File: config.mk
export PLATFORM = ihp-sg13g2
export DESIGN_NAME = left_shift_seq
export DESIGN_NICKNAME = d
export VERILOG_FILES = /design/src/rtl/left_shift_seq.sv
export SDC_FILE = /design/constraint.sdc
export NUM_CORES = 1
export LEC_CHECK = 0
export ABC_CLOCK_PERIOD_IN_PS = 2200
export BUFFER_PORTS_ARGS = -buffer_cell sg13g2_buf_1
export CAP_MARGIN = 20
export CELL_PAD_IN_SITES_DETAIL_PLACEMENT = 0
export CELL_PAD_IN_SITES_GLOBAL_PLACEMENT = 1
export CORE_MARGIN = 25
export CORE_UTILIZATION = 50
export CTS_BUF_LIST = sg13g2_buf_16
export DETAILED_ROUTE_END_ITERATION = 12
export GPL_TIMING_DRIVEN = 1
export PLACE_DENSITY = 0.93
export SETUP_SLACK_MARGIN = 0.02
export SLEW_MARGIN = 20
export SYNTH_ARGS = -nofsm -noshare
export SYNTH_HDL_FRONTEND = slang
export SYNTH_SLANG_ARGS = --single-unit
File: constraint.sdc
create_clock -name clk -period 2.2 [get_ports clk]
set_clock_uncertainty 0.15 [all_clocks]
set_input_delay 0.22 -clock clk [delete_from_list [all_inputs] [get_ports clk]]
set_output_delay 0.22 -clock clk [all_outputs]
set_load 0.01 [all_outputs]
File: src/rtl/left_shift_seq.sv
// Iterative left shifter/rotator: one power-of-two stage per clock, MSB stage first,
// with valid/ready handshakes on the operand and result sides.
module left_shift_seq #(
  parameter int unsigned WIDTH   = 32,
  parameter int unsigned SHAMT_W = 5
) (
  input  logic               clk,
  input  logic               n_rst,
  input  logic               in_valid,
  output logic               in_ready,
  input  logic [WIDTH-1:0]   in_data,
  input  logic [SHAMT_W-1:0] shamt,
  input  logic               rot,
  input  logic               fill,
  output logic               out_valid,
  input  logic               out_ready,
  output logic [WIDTH-1:0]   out_data
);

  localparam int unsigned CntW = (SHAMT_W > 1) ? $clog2(SHAMT_W) : 1;
  localparam logic [CntW-1:0] CntMax = CntW'(SHAMT_W - 1);
  localparam logic [SHAMT_W:0] WidthL = (SHAMT_W + 1)'(WIDTH);

  typedef enum logic [1:0] {StIdle, StShift, StDone} state_e;

  state_e             state_q, state_d;
  logic [WIDTH-1:0]   data_q, data_d;
  logic [WIDTH-1:0]   res_q, res_d;
  logic [SHAMT_W-1:0] shamt_q, shamt_d;
  logic               rot_q, rot_d;
  logic               fill_q, fill_d;
  logic [CntW-1:0]    cnt_q, cnt_d;

  logic [SHAMT_W:0]   stage_amt;
  logic [SHAMT_W:0]   wrap_amt;
  logic [WIDTH-1:0]   low_bits;
  logic [WIDTH-1:0]   stage_data;

  // Stage k moves by 2**k; low_bits supplies the vacated LSBs (wrapped MSBs or fill).
  always_comb begin
    stage_amt = (SHAMT_W + 1)'(1) << cnt_q;
    wrap_amt  = WidthL - stage_amt;
    if (rot_q) begin
      low_bits = data_q >> wrap_amt;
    end else if (fill_q) begin
      low_bits = ~({WIDTH{1'b1}} << stage_amt);
    end else begin
      low_bits = '0;
    end
    stage_data = shamt_q[cnt_q] ? ((data_q << stage_amt) | low_bits) : data_q;
  end

  always_comb begin
    state_d = state_q;
    data_d  = data_q;
    res_d   = res_q;
    shamt_d = shamt_q;
    rot_d   = rot_q;
    fill_d  = fill_q;
    cnt_d   = cnt_q;
    unique case (state_q)
      StIdle: begin
        if (in_valid) begin
          data_d  = in_data;
          shamt_d = shamt;
          rot_d   = rot;
          fill_d  = fill;
          cnt_d   = CntMax;
          state_d = StShift;
        end
      end
      StShift: begin
        data_d = stage_data;
        if (cnt_q == '0) begin
          res_d   = stage_data;
          state_d = StDone;
        end else begin
          cnt_d = cnt_q - 1'b1;
        end
      end
      StDone: begin
        if (out_ready) begin
          state_d = StIdle;
        end
      end
      default: state_d = StIdle;
    endcase
  end

  always_ff @(posedge clk) begin
    if (!n_rst) begin
      state_q <= StIdle;
      data_q  <= '0;
      res_q   <= '0;
      shamt_q <= '0;
      rot_q   <= 1'b0;
      fill_q  <= 1'b0;
      cnt_q   <= CntMax;
    end else begin
      state_q <= state_d;
      data_q  <= data_d;
      res_q   <= res_d;
      shamt_q <= shamt_d;
      rot_q   <= rot_d;
      fill_q  <= fill_d;
      cnt_q   <= cnt_d;
    end
  end

  // Result lives in its own register so out_data holds between operations.
  assign in_ready  = (state_q == StIdle);
  assign out_valid = (state_q == StDone);
  assign out_data  = res_q;

endmodule
File: ihp-sg13g2_excerpts/config.mk
# Some lines of ihp-sg13g2/config.mk
# A value set with ?= is a default, which the design's own settings replace.
export DONT_USE_CELLS += \
sg13g2_lgcp_1 \
sg13g2_sighold \
sg13g2_slgcp_1 \
sg13g2_dfrbp_2
export MIN_ROUTING_LAYER    ?= Metal2
export MAX_ROUTING_LAYER    ?= Metal5
File: ihp-sg13g2_excerpts/tech.lef
# Some lines of ihp-sg13g2/lef/sg13g2_tech.lef
LAYER Metal1
  TYPE ROUTING ;
  DIRECTION HORIZONTAL ;
  PITCH 0.42 ;
  WIDTH 0.16 ;
END Metal1
LAYER Metal2
  TYPE ROUTING ;
  DIRECTION VERTICAL ;
  PITCH 0.48 ;
  WIDTH 0.20 ;
END Metal2
LAYER Metal3
  TYPE ROUTING ;
  DIRECTION HORIZONTAL ;
  PITCH 0.42 ;
  WIDTH 0.20 ;
END Metal3
LAYER Metal4
  TYPE ROUTING ;
  DIRECTION VERTICAL ;
  PITCH 0.48 ;
  WIDTH 0.20 ;
END Metal4
LAYER Metal5
  TYPE ROUTING ;
  DIRECTION HORIZONTAL ;
  PITCH 0.42 ;
  WIDTH 0.20 ;
END Metal5
# Some lines of ihp-sg13g2/lef/sg13g2_stdcell.lef
SITE CoreSite
  CLASS CORE ;
  SIZE 0.48 BY 3.78 ;
END CoreSite
File: ihp-sg13g2_excerpts/setRC.tcl
# Some lines of ihp-sg13g2/setRC.tcl
# kohm/um and pF/um, for estimates until the routed wires are extracted.
set_layer_rc -layer Metal2 -resistance 2.53519E-03 -capacitance 1.69121E-04
set_layer_rc -layer Metal3 -resistance 1.54329E-03 -capacitance 1.82832E-04
set_layer_rc -layer Metal4 -resistance 6.31424E-04 -capacitance 1.66454E-04
set_layer_rc -layer Metal5 -resistance 6.84051E-04 -capacitance 8.57431E-05
set_wire_rc -signal -resistance 2.07259E-03 -capacitance 1.73072E-04
set_wire_rc -clock -resistance 2.48603E-03 -capacitance 1.44812E-04
File: ihp-sg13g2_excerpts/cells.lib
/* An excerpt, not the whole library; the values are those that the flow read. It holds, for a
   selection of cell families, the type with the most instances after synthesis (run 1). It also
   covers part of the worst setup path after layout (run 1). Some of that path's arcs have their
   delay table, in full. The other tables are samples, cut to their first index points. Other cells,
   attributes and tables are omitted. */
/* ihp-sg13g2/lib/sg13g2_stdcell_typ_1p20V_25C.lib */
library (sg13g2_stdcell_typ_1p20V_25C) {
  delay_model : table_lookup;
  capacitive_load_unit (1,pf);
  leakage_power_unit : "1pW";
  time_unit : "1ns";
  voltage_unit : "1V";
  nom_temperature : 25;
  nom_voltage : 1.2;
  operating_conditions (sg13g2_stdcell_typ_1p20V_25C) {
    process : 1;
    temperature : 25;
    voltage : 1.2;
  }
  lu_table_template (TIMING_DELAY_7x7ds1) {
    variable_1 : input_net_transition;
    variable_2 : total_output_net_capacitance;
  }
  power_lut_template (passive_POWER_7x1ds1) {
    variable_1 : input_transition_time;
  }
  cell (sg13g2_a21oi_1) {
    area : 9.072;
    cell_leakage_power : 114.477;
    pin (Y) {
      direction : "output";
      function : "!((A1*A2)+B1)";
    }
    pin (A1) {
      direction : "input";
      capacitance : 0.00301392;
    }
    pin (A2) {
      direction : "input";
      capacitance : 0.00304949;
    }
    pin (B1) {
      direction : "input";
      capacitance : 0.00287829;
    }
  }
  cell (sg13g2_buf_1) {
    area : 7.2576;
    cell_leakage_power : 110.317;
    pin (X) {
      direction : "output";
      function : "A";
      timing () {
        related_pin : "A";
        timing_sense : positive_unate;
        timing_type : combinational;
        cell_rise (TIMING_DELAY_7x7ds1) {
          index_1 ("0.0186, 0.0966, 0.174, 0.3294, 0.6408, 1.263, 2.5074");
          index_2 ("0.001, 0.0234, 0.039, 0.0648, 0.108, 0.18, 0.3");
          values ( \
            "0.0497009, 0.115315, 0.158891, 0.230819, 0.350969, 0.551218, 0.884669", \
            "0.0829743, 0.149228, 0.192875, 0.26469, 0.385024, 0.585176, 0.91895", \
            "0.103788, 0.170779, 0.214343, 0.286279, 0.406452, 0.606907, 0.940268", \
            "0.132908, 0.202704, 0.246186, 0.317797, 0.437829, 0.63809, 0.971759", \
            "0.172056, 0.249008, 0.292117, 0.363637, 0.483223, 0.683356, 1.01661", \
            "0.224761, 0.315172, 0.358203, 0.429152, 0.5489, 0.747993, 1.08054", \
            "0.295565, 0.406667, 0.45348, 0.525325, 0.64542, 0.845755, 1.1786" \
          );
        }
      }
    }
    pin (A) {
      direction : "input";
      capacitance : 0.00226339;
    }
  }
  cell (sg13g2_dfrbpq_1) {
    area : 48.9888;
    cell_leakage_power : 510.516;
    pin (Q) {
      direction : "output";
      function : "IQ";
      timing () {
        related_pin : "CLK";
        timing_sense : non_unate;
        timing_type : rising_edge;
        cell_rise (TIMING_DELAY_7x7ds1) {
          index_1 ("0.0186, 0.0966, 0.174, 0.3294, 0.6408, 1.263, 2.5074");
          index_2 ("0.001, 0.0234, 0.039, 0.0648, 0.108, 0.18, 0.3");
          values ( \
            "0.156312, 0.221556, 0.264872, 0.336742, 0.456284, 0.655461, 0.98727", \
            "0.193883, 0.259702, 0.303134, 0.374646, 0.494267, 0.693571, 1.02603", \
            "0.219552, 0.28525, 0.328671, 0.400172, 0.519756, 0.718981, 1.05283", \
            "0.258003, 0.323679, 0.367198, 0.438686, 0.558207, 0.75734, 1.0894", \
            "0.313349, 0.378983, 0.422406, 0.494019, 0.613563, 0.812697, 1.14462", \
            "0.389671, 0.455303, 0.498808, 0.570266, 0.689911, 0.889149, 1.22102", \
            "0.492522, 0.55849, 0.601935, 0.673454, 0.793027, 0.992345, 1.32417" \
          );
        }
      }
    }
    pin (CLK) {
      direction : "input";
      capacitance : 0.00276968;
      internal_power () {
        rise_power (passive_POWER_7x1ds1) {
          index_1 ("0.0186, 0.0966, 0.174");
          values ( \
            "0.0110468, 0.0106605, 0.0106869" \
          );
        }
      }
    }
    pin (D) {
      direction : "input";
      capacitance : 0.00141962;
    }
    pin (RESET_B) {
      direction : "input";
      capacitance : 0.00508666;
    }
    ff (IQ,IQN) {
      clear : "RESET_B'";
      clocked_on : "CLK";
      next_state : "D";
    }
  }
  cell (sg13g2_nand2_1) {
    area : 7.2576;
    cell_leakage_power : 81.2456;
    pin (Y) {
      direction : "output";
      function : "!(A*B)";
    }
    pin (A) {
      direction : "input";
      capacitance : 0.00288593;
    }
    pin (B) {
      direction : "input";
      capacitance : 0.00297812;
    }
  }
  cell (sg13g2_nor2_1) {
    area : 7.2576;
    pin (Y) {
      direction : "output";
      function : "!(A+B)";
      timing () {
        related_pin : "B";
        timing_sense : negative_unate;
        timing_type : combinational;
        cell_fall (TIMING_DELAY_7x7ds1) {
          index_1 ("0.0186, 0.0966, 0.174, 0.3294, 0.6408, 1.263, 2.5074");
          index_2 ("0.001, 0.0234, 0.039, 0.0648, 0.108, 0.18, 0.3");
          values ( \
            "0.0219387, 0.0737406, 0.108211, 0.165142, 0.260506, 0.419373, 0.68405", \
            "0.0431965, 0.119781, 0.157191, 0.215366, 0.310773, 0.469518, 0.734276", \
            "0.0545436, 0.154157, 0.198188, 0.261703, 0.359724, 0.518755, 0.783124", \
            "0.0688692, 0.205559, 0.262306, 0.339533, 0.449556, 0.615191, 0.880689", \
            "0.0873237, 0.280785, 0.358076, 0.459941, 0.597672, 0.790102, 1.0737", \
            "0.10902, 0.384406, 0.495475, 0.63532, 0.822689, 1.06863, 1.40788", \
            "0.131103, 0.515321, 0.67762, 0.882984, 1.14255, 1.48329, 1.92656" \
          );
        }
      }
    }
    pin (A) {
      direction : "input";
      capacitance : 0.00304068;
    }
    pin (B) {
      direction : "input";
      capacitance : 0.00291906;
    }
  }
  cell (sg13g2_o21ai_1) {
    area : 9.072;
    cell_leakage_power : 126.64;
    pin (Y) {
      direction : "output";
      function : "!((A1+A2)*B1)";
    }
    pin (A1) {
      direction : "input";
      capacitance : 0.00337155;
    }
    pin (A2) {
      direction : "input";
      capacitance : 0.0033406;
    }
    pin (B1) {
      direction : "input";
      capacitance : 0.00320963;
    }
  }
}
# The excerpt's cells in the synthesized netlist (run 1)
# synth_cells_by_type
cell	count	total_area_um2
o21ai_1	145	1315.4
nand2_1	101	733.0
dfrbpq_1	76	3723.1
a21oi_1	71	644.1
buf_1	50	362.9
nor2_1	33	239.5
types not in the excerpt (27)	323	3706.1
total	799	10724.2

# Worst setup path after layout (run 1), arc by arc
# Extracted parasitics: loads include the wires, and delays are computed at the effective capacitance, not at the whole load.
# layout_launch
kind	register -> register
launch_clk_at_ns	0.2190
# layout_arcs
cell	pins	edge_in_out	input_wire_delay_ns	input_transition_ns	fanout	load_cap_pF	cell_delay_ns	out_arrival_ns
dfrbpq_1	CLK to Q	rise to rise	0.0000	0.0253	6	0.0266	0.2335	0.4525
buf_1	A to X	rise to rise	0.0001	0.1135	8	0.0386	0.1963	0.6489
buf_1	A to X	rise to rise	0.0005	0.1628	8	0.0385	0.2092	0.8586
buf_1	A to X	rise to rise	0.0009	0.1624	7	0.0324	0.1926	1.0521
buf_1	A to X	rise to rise	0.0003	0.1383	5	0.0215	0.1551	1.2076
buf_1	A to X	rise to rise	0.0002	0.0960	8	0.0376	0.1883	1.3961
a21oi_1	B1 to Y	rise to fall	0.0001	0.1584	1	0.0035	0.0639	1.4602
o21ai_1	B1 to Y	fall to rise	0.0000	0.0670	1	0.0049	0.0568	1.5170
a21oi_1	B1 to Y	rise to fall	0.0000	0.1015	1	0.0037	0.0542	1.5712
o21ai_1	A2 to Y	fall to rise	0.0000	0.0534	1	0.0067	0.1125	1.6838
nor2_1	B to Y	rise to fall	0.0001	0.1034	2	0.0088	0.0717	1.7555
o21ai_1	A1 to Y	fall to rise	0.0001	0.0728	1	0.0027	0.0990	1.8546
# layout_capture
arrival_ns	1.8546
required_time_ns	2.1381
slack_ns	0.2835

==> results of run 1 <==
cell usage in the layout, fill, tap and decap left out:
cell           instances
nor2_2                 2
a21oi_2                1
or2_1                  8
buf_8                  1
inv_2                  2
buf_1                170
nand4_1               12
a221oi_1              22
nor4_1                 2
nor3_2                 1
inv_1                 21
nand2_1              101
buf_16                17
nand2b_1              36
buf_2                  7
nor3_1                14
and2_1                11
a22oi_1               18
and3_1                 4
nor2_1                33
dfrbpq_1              76
o21ai_1              145
a21o_1                18
nand3b_1               5
mux4_1                 2
dlygate4sd3_1          2
nor2b_1               15
mux2_1                31
a21oi_1               71
tiehi                 76
nand2_2                1
nor2b_2                1
nand3_1               57
critical path: stages (launching register included):
cell,delay [ns]
dfrbpq_1,0.23
buf_1,0.20
buf_1,0.21
buf_1,0.19
buf_1,0.16
buf_1,0.19
a21oi_1,0.06
o21ai_1,0.06
a21oi_1,0.05
o21ai_1,0.11
nor2_1,0.07
o21ai_1,0.10
final cells by class:
type | count | area, sq um | share of cell area, %
multi-input combinational | 611 | 5940 | 47.6
sequential | 76 | 3720 | 29.9
timing repair buffer | 180 | 1350 | 10.9
clock buffer | 17 | 771 | 6.19
tie | 76 | 552 | 4.43
inverter | 19 | 107 | 0.859
clock inverter | 4 | 21.8 | 0.175
timing repair:
action,CTS,global route
setup endpoints to repair,0,0
hold endpoints to repair,2,0
hold buffers,2,0
setup buffers,0,0
path summary, 6_finish.rpt:
kind / slack, ns / cells past startpoint / start / endpoint
min reg2reg: 0.13 / 2 / out_data[8] / out_data[8]
max: 0.28 / 11 / cnt_q[2] / data_q[20]
max reg2reg: 0.28 / 11 / cnt_q[2] / data_q[20]
min: 0.02 / 3 / shamt[0] / shamt_q[0]
through the flow:
step | instance area (sq um) | hold slack [ns] | setup WS (ns)
global route | 12500 | 0.0125 | 0.157
CTS | 12500 | 0.000781 | 0.308
detailed placement | 11600 | 0.129 | 0.347
finish | 12500 | 0.0241 | 0.284
global placement | 11600 | 0.126 | 0.358
floorplan | 11300 | 0.126 | 0.794
where the power goes:
| group | internal (mW) | switching, mW | total, mW |
|---|---|---|---|
| logic | 0.272 | 0.471 | 0.743 |
| clock network | 1.12 | 0.483 | 1.60 |
| registers | 1.98 | 0.0907 | 2.07 |
logic make-up (layout without fill, tap and decap cells):
group	count (synthesis)	after routing	synth area share (%)
buffers and inverters	111	220	9.86
multiplexers	33	33	5.96
AND/OR/NAND/NOR	303	303	24.1
other	1	76	0.0677
AO/OA/AOI/OAI	275	275	25.3
flip-flops	76	76	34.7
state kept, by name (all words and copies together) (netlist names):
name      cells
cnt_q         3
rot_q         1
shamt_q       5
data_q       32
out_data     32
state_q       2
fill_q        1
per-layer routing:
layer | share of wire, % | vias to the layer above | wire length [microns] | global-route usage, %
Metal2 | 45 | 2963 | 13100 | 23.4
Metal1 | - | 3158 | - | -
Metal3 | 47 | 340 | 13700 | 16.9
Metal4 | 7.7 | 21 | 2240 | 0.695
Metal5 | 0.58 | - | 170 | 0.0991
==> metrics.txt, run 1 <==
# DRC=0; total track usage=between 10% and 20%; DP HPWL=23.1 mm; placer's final routability congestion estimate=0.576; final non-filler cell total=983; Placed Cells=960; # clock sinks=76; failing checks=fanout limit; Initial Util=51.2%; CTS resizes=0; total number of vias=between 6000 and 7000; CTS tree=built; power density cells=354 nW/um^2; CTS Buf Count=17; crit path time final=roughly 1.9 ns; Area growth syn-to-layout=16.2%; num rows=38; Max VDD drop=roughly 8200 uV; full die area=between 30000 and 40000 sq um; max-fanout violation count=1; vias per std cell=between 6 and 7; # IOs=77; unrepaired setup endpoints after global routing=no; DR WL/cell=29.7 microns; core area=21000 sq um; leakage=578 nW; top cell type's share of synthesized area=34.7%; top cells by count, synth=145 x o21ai_1, 101 x nand2_1, 76 x dfrbpq_1; Fmax achieved=522 MHz; Final Max Tran Viols=0; maxcap violations=0; Relative slew margins=74.8%; PortBufs=76; Die Y=196 microns; endpoint type of the worst setup path=register; Pre-antenna DRT Iters=5; outcome=finished, violations left; GRT overflow=0; largest net degree at the start of global routing=17; library cells used by synthesis=33; layout cell share with drive strength beyond 1=3.36%; crit start category=register; diode count=0; post-layout util=between 50% and 60%; dominant cells by area after synthesis=dfrbpq_1 35%, o21ai_1 12%, nand2_1 6.8%, a21oi_1 6.0%, mux2_1 5.2%; drt total wl=about 30 mm; flops & latches, synth=76; count leader, synth=o21ai_1; 1st-iter DRT viols=524; worst hold-check path type=in2reg; Slew @ Worst Pin=~0.63 ns; Critical Path RT=2.14 ns; Tapcells=0; htree depth=4; die width=just under 200 microns; Synth Warn #=1; top_reg_cell synth=dfrbpq_1; cells after synthesis=799; nets=1024; clk slew on worst S/H paths=0.03 ns; Post-Syn Area=10700 sq um; vias in the first global route=6310; global-route wire length before repair=44.0 mm; total power=4.41 mW; Fin. Hold Viols=0; Longest Clk Path Bufs=2; FILL cells=roughly 1200; share of the clock period used by the worst path=between 80 and 90%; Root Driver=buf_16; WS Path Type=reg2reg; largest area contributor in the netlist=dfrbpq_1; Clk Latency, worst-skew pair=0.22 ns; final setup vio count=0; critical-path maximum fanout=8; ANT nets after route=0; setup TNS=0 ns; Avg Cell Area, Syn=13.4 sq um; arrival time worst endpoint=1.85 ns; initial antenna violation count=0; sequential-to-total area share from yosys stat=34.7%
(Power assumes the default switching activity.)
==> inputs of run 2 (changes only) <==
--- a/config.mk
+++ b/config.mk
@@ -6,16 +6,16 @@
 export NUM_CORES = 1
 export LEC_CHECK = 0
 export ABC_CLOCK_PERIOD_IN_PS = 2200
-export BUFFER_PORTS_ARGS = -buffer_cell sg13g2_buf_1
 export CAP_MARGIN = 20
 export CELL_PAD_IN_SITES_DETAIL_PLACEMENT = 0
 export CELL_PAD_IN_SITES_GLOBAL_PLACEMENT = 1
 export CORE_MARGIN = 25
-export CORE_UTILIZATION = 50
+export CORE_UTILIZATION = 54
 export CTS_BUF_LIST = sg13g2_buf_16
 export DETAILED_ROUTE_END_ITERATION = 12
+export DONT_BUFFER_PORTS = 1
 export GPL_TIMING_DRIVEN = 1
-export PLACE_DENSITY = 0.93
+export PLACE_DENSITY = 0.94
 export SETUP_SLACK_MARGIN = 0.02
 export SLEW_MARGIN = 20
 export SYNTH_ARGS = -nofsm -noshare
==> run 2 against run 1 <==
Compared with the run above: the run still ends with fanout limit unresolved; clock-buffer cell count unchanged; sequential cell count unchanged; critical path type unchanged; total power up 0.31%; first-iteration DRC count up 60%; clock power about the same; combinational power about the same; sequential share of layout area up 0.89 points; core utilization up 4.0 points; highest routed layer unchanged.
==> metrics.txt, run 2 (same netlist as run 1, synthesis figures left out) <==
clk slew on worst S/H paths=0.02 ns; Longest Clk Path Bufs=2; maxcap violations=0; Worst Hold End=data_q[1]; power density cells=366 nW/um^2; ANT nets after route=0; Root Driver=buf_16; Slew @ Worst Pin=0.612 ns; full die area=between 30000 and 40000 sq um; Sequential cell area=3720 sq um; PortBufs=0; R2R depth=9; # IOs=77; crit path time final=around 2 ns; worst r2r dst=out_data[26]; Fmax achieved=512 MHz; worst r2r src=cnt_q[0]; crit start category=register; Pre-antenna DRT Iters=5; total track usage=11.0%; final setup vio count=0; total setup buffers inserted after CTS=0; hold depth=2; Relative slew margins=75.6%; CTS resizes=0; core area=19100 sq um; nets=958; # DRC=0; most frequent cells in the layout=145 x o21ai_1, 101 x nand2_1, 94 x buf_1; DR WL/cell=33.2 microns; 1st-iter DRT viols=838; endpoint type of the worst setup path=register; Initial Util=approximately 56%; Max VDD drop=roughly 9000 uV; drt total wl=30.4 mm; GRT overflow=0; Clk Latency, worst-skew pair=0.22 ns; htree depth=4; # clock sinks=between 70 and 80; outcome=finished, violations left; commonest non-fill, non-tap cell in the layout=o21ai_1; failing checks=fanout limit; vias in the first global route=6210; worst hold-check path type=in2reg; max-fanout violation count=1; die width=191 microns; hold slack=roughly 0.026 ns; flop2flop setup slack=0.25 ns; Area growth syn-to-layout=12.9%; Fin. Hold Viols=0; CTS Buf Count=17; Tapcells=0; total number of vias=6614; hold buffer count at cts=12; Critical Path RT=around 2.1 ns; diode count=0; arrival time worst endpoint=1.89 ns; vias per std cell=around 7.2; global-route wire length before repair=around 45 mm; largest net degree at the start of global routing=25; num rows=36; FILL cells=996; initial antenna violation count=0; CTS tree=built; leakage=501 nW; setup TNS=0 ns; unrepaired setup endpoints after global routing=no; area of the multi-input gates=around 5900 sq um; layout cell share with drive strength beyond 1=3.49%; share of the clock period used by the worst path=88.7%; Die Y=191 microns; hold path startpoint=in_data[1]; WS Path Type=reg2reg; Final Max Tran Viols=0; DP HPWL=23.4 mm; critical-path maximum fanout=8; placer's final routability congestion estimate=0.609
==> run 2: changes by cell type in the layout (fill, tap and decap cells not counted) <==
cell           change
dlygate4sd3_1     +11
buf_2              -3
buf_1             -76
buf_8              +1
buf_4              +1
==> run 2: metrics by stage <==
stage / cells / worst slack (ns) / utilization [%] / power, mW / instance area [sq um]
after floorplan: 874 / 0.794 / - / 2.61 / 11300
after global placement: 878 / 0.345 / 58.0 / 2.75 / 11100
after detailed placement: 878 / 0.320 / 58.0 / 2.77 / 11100
after CTS: 911 / 0.320 / 63.2 / 4.41 / 12100
after global routing: 917 / 0.152 / 63.5 / 4.57 / 12100
final: 917 / 0.249 / 63.5 / 4.43 / 12100
==> run 2: layout make-up <==
class / instances / area share (%)
Tie cell: 76 / 4.56
Inverter: 19 / 0.884
Timing Repair Buffer: 114 / 8.20
Sequential cell: 76 / 30.8
Clock buffer: 17 / 6.37
Clock inverter: 4 / 0.180
Multi-Input combinational cell: 611 / 49.0
==> run 2: worst max-delay path by stage <==
| stage | startpoint | endpoint | slack, ns |
|---|---|---|---|
| 2_1_floorplan | cnt_q[1] | data_q[27] | 0.79 |
| 3_3_place_gp | cnt_q[1] | out_data[31] | 0.34 |
| 3_5_place_dp | cnt_q[1] | out_data[31] | 0.32 |
| 4_1_cts | cnt_q[0] | data_q[0] | 0.32 |
| 5_1_grt | cnt_q[1] | out_data[31] | 0.15 |
| 6_report | cnt_q[0] | out_data[26] | 0.25 |
==> run 2: routing by layer <==
layer   global-route usage [%]  wire length, microns  vias up
Metal5                   0.125                   408        -
Metal4                   0.966                  3490       49
Metal3                    17.8                 13600      543
Metal2                    26.3                 12900     3001
Metal1                       -                     -     3021
==> run 2: power breakdown <==
group          switching [mW]  internal [mW]  total (mW)
Combinational           0.472          0.270       0.742
Sequential             0.0922           1.98        2.07
Clock                   0.497           1.12        1.62
==> run 2: critical path, cell delays in order, from the launching register on <==
cell	delay (ns)
dfrbpq_1	0.23
buf_1	0.16
buf_1	0.18
inv_1	0.13
nor3_1	0.39
buf_1	0.22
a22oi_1	0.09
nand3_1	0.08
o21ai_1	0.09
o21ai_1	0.10
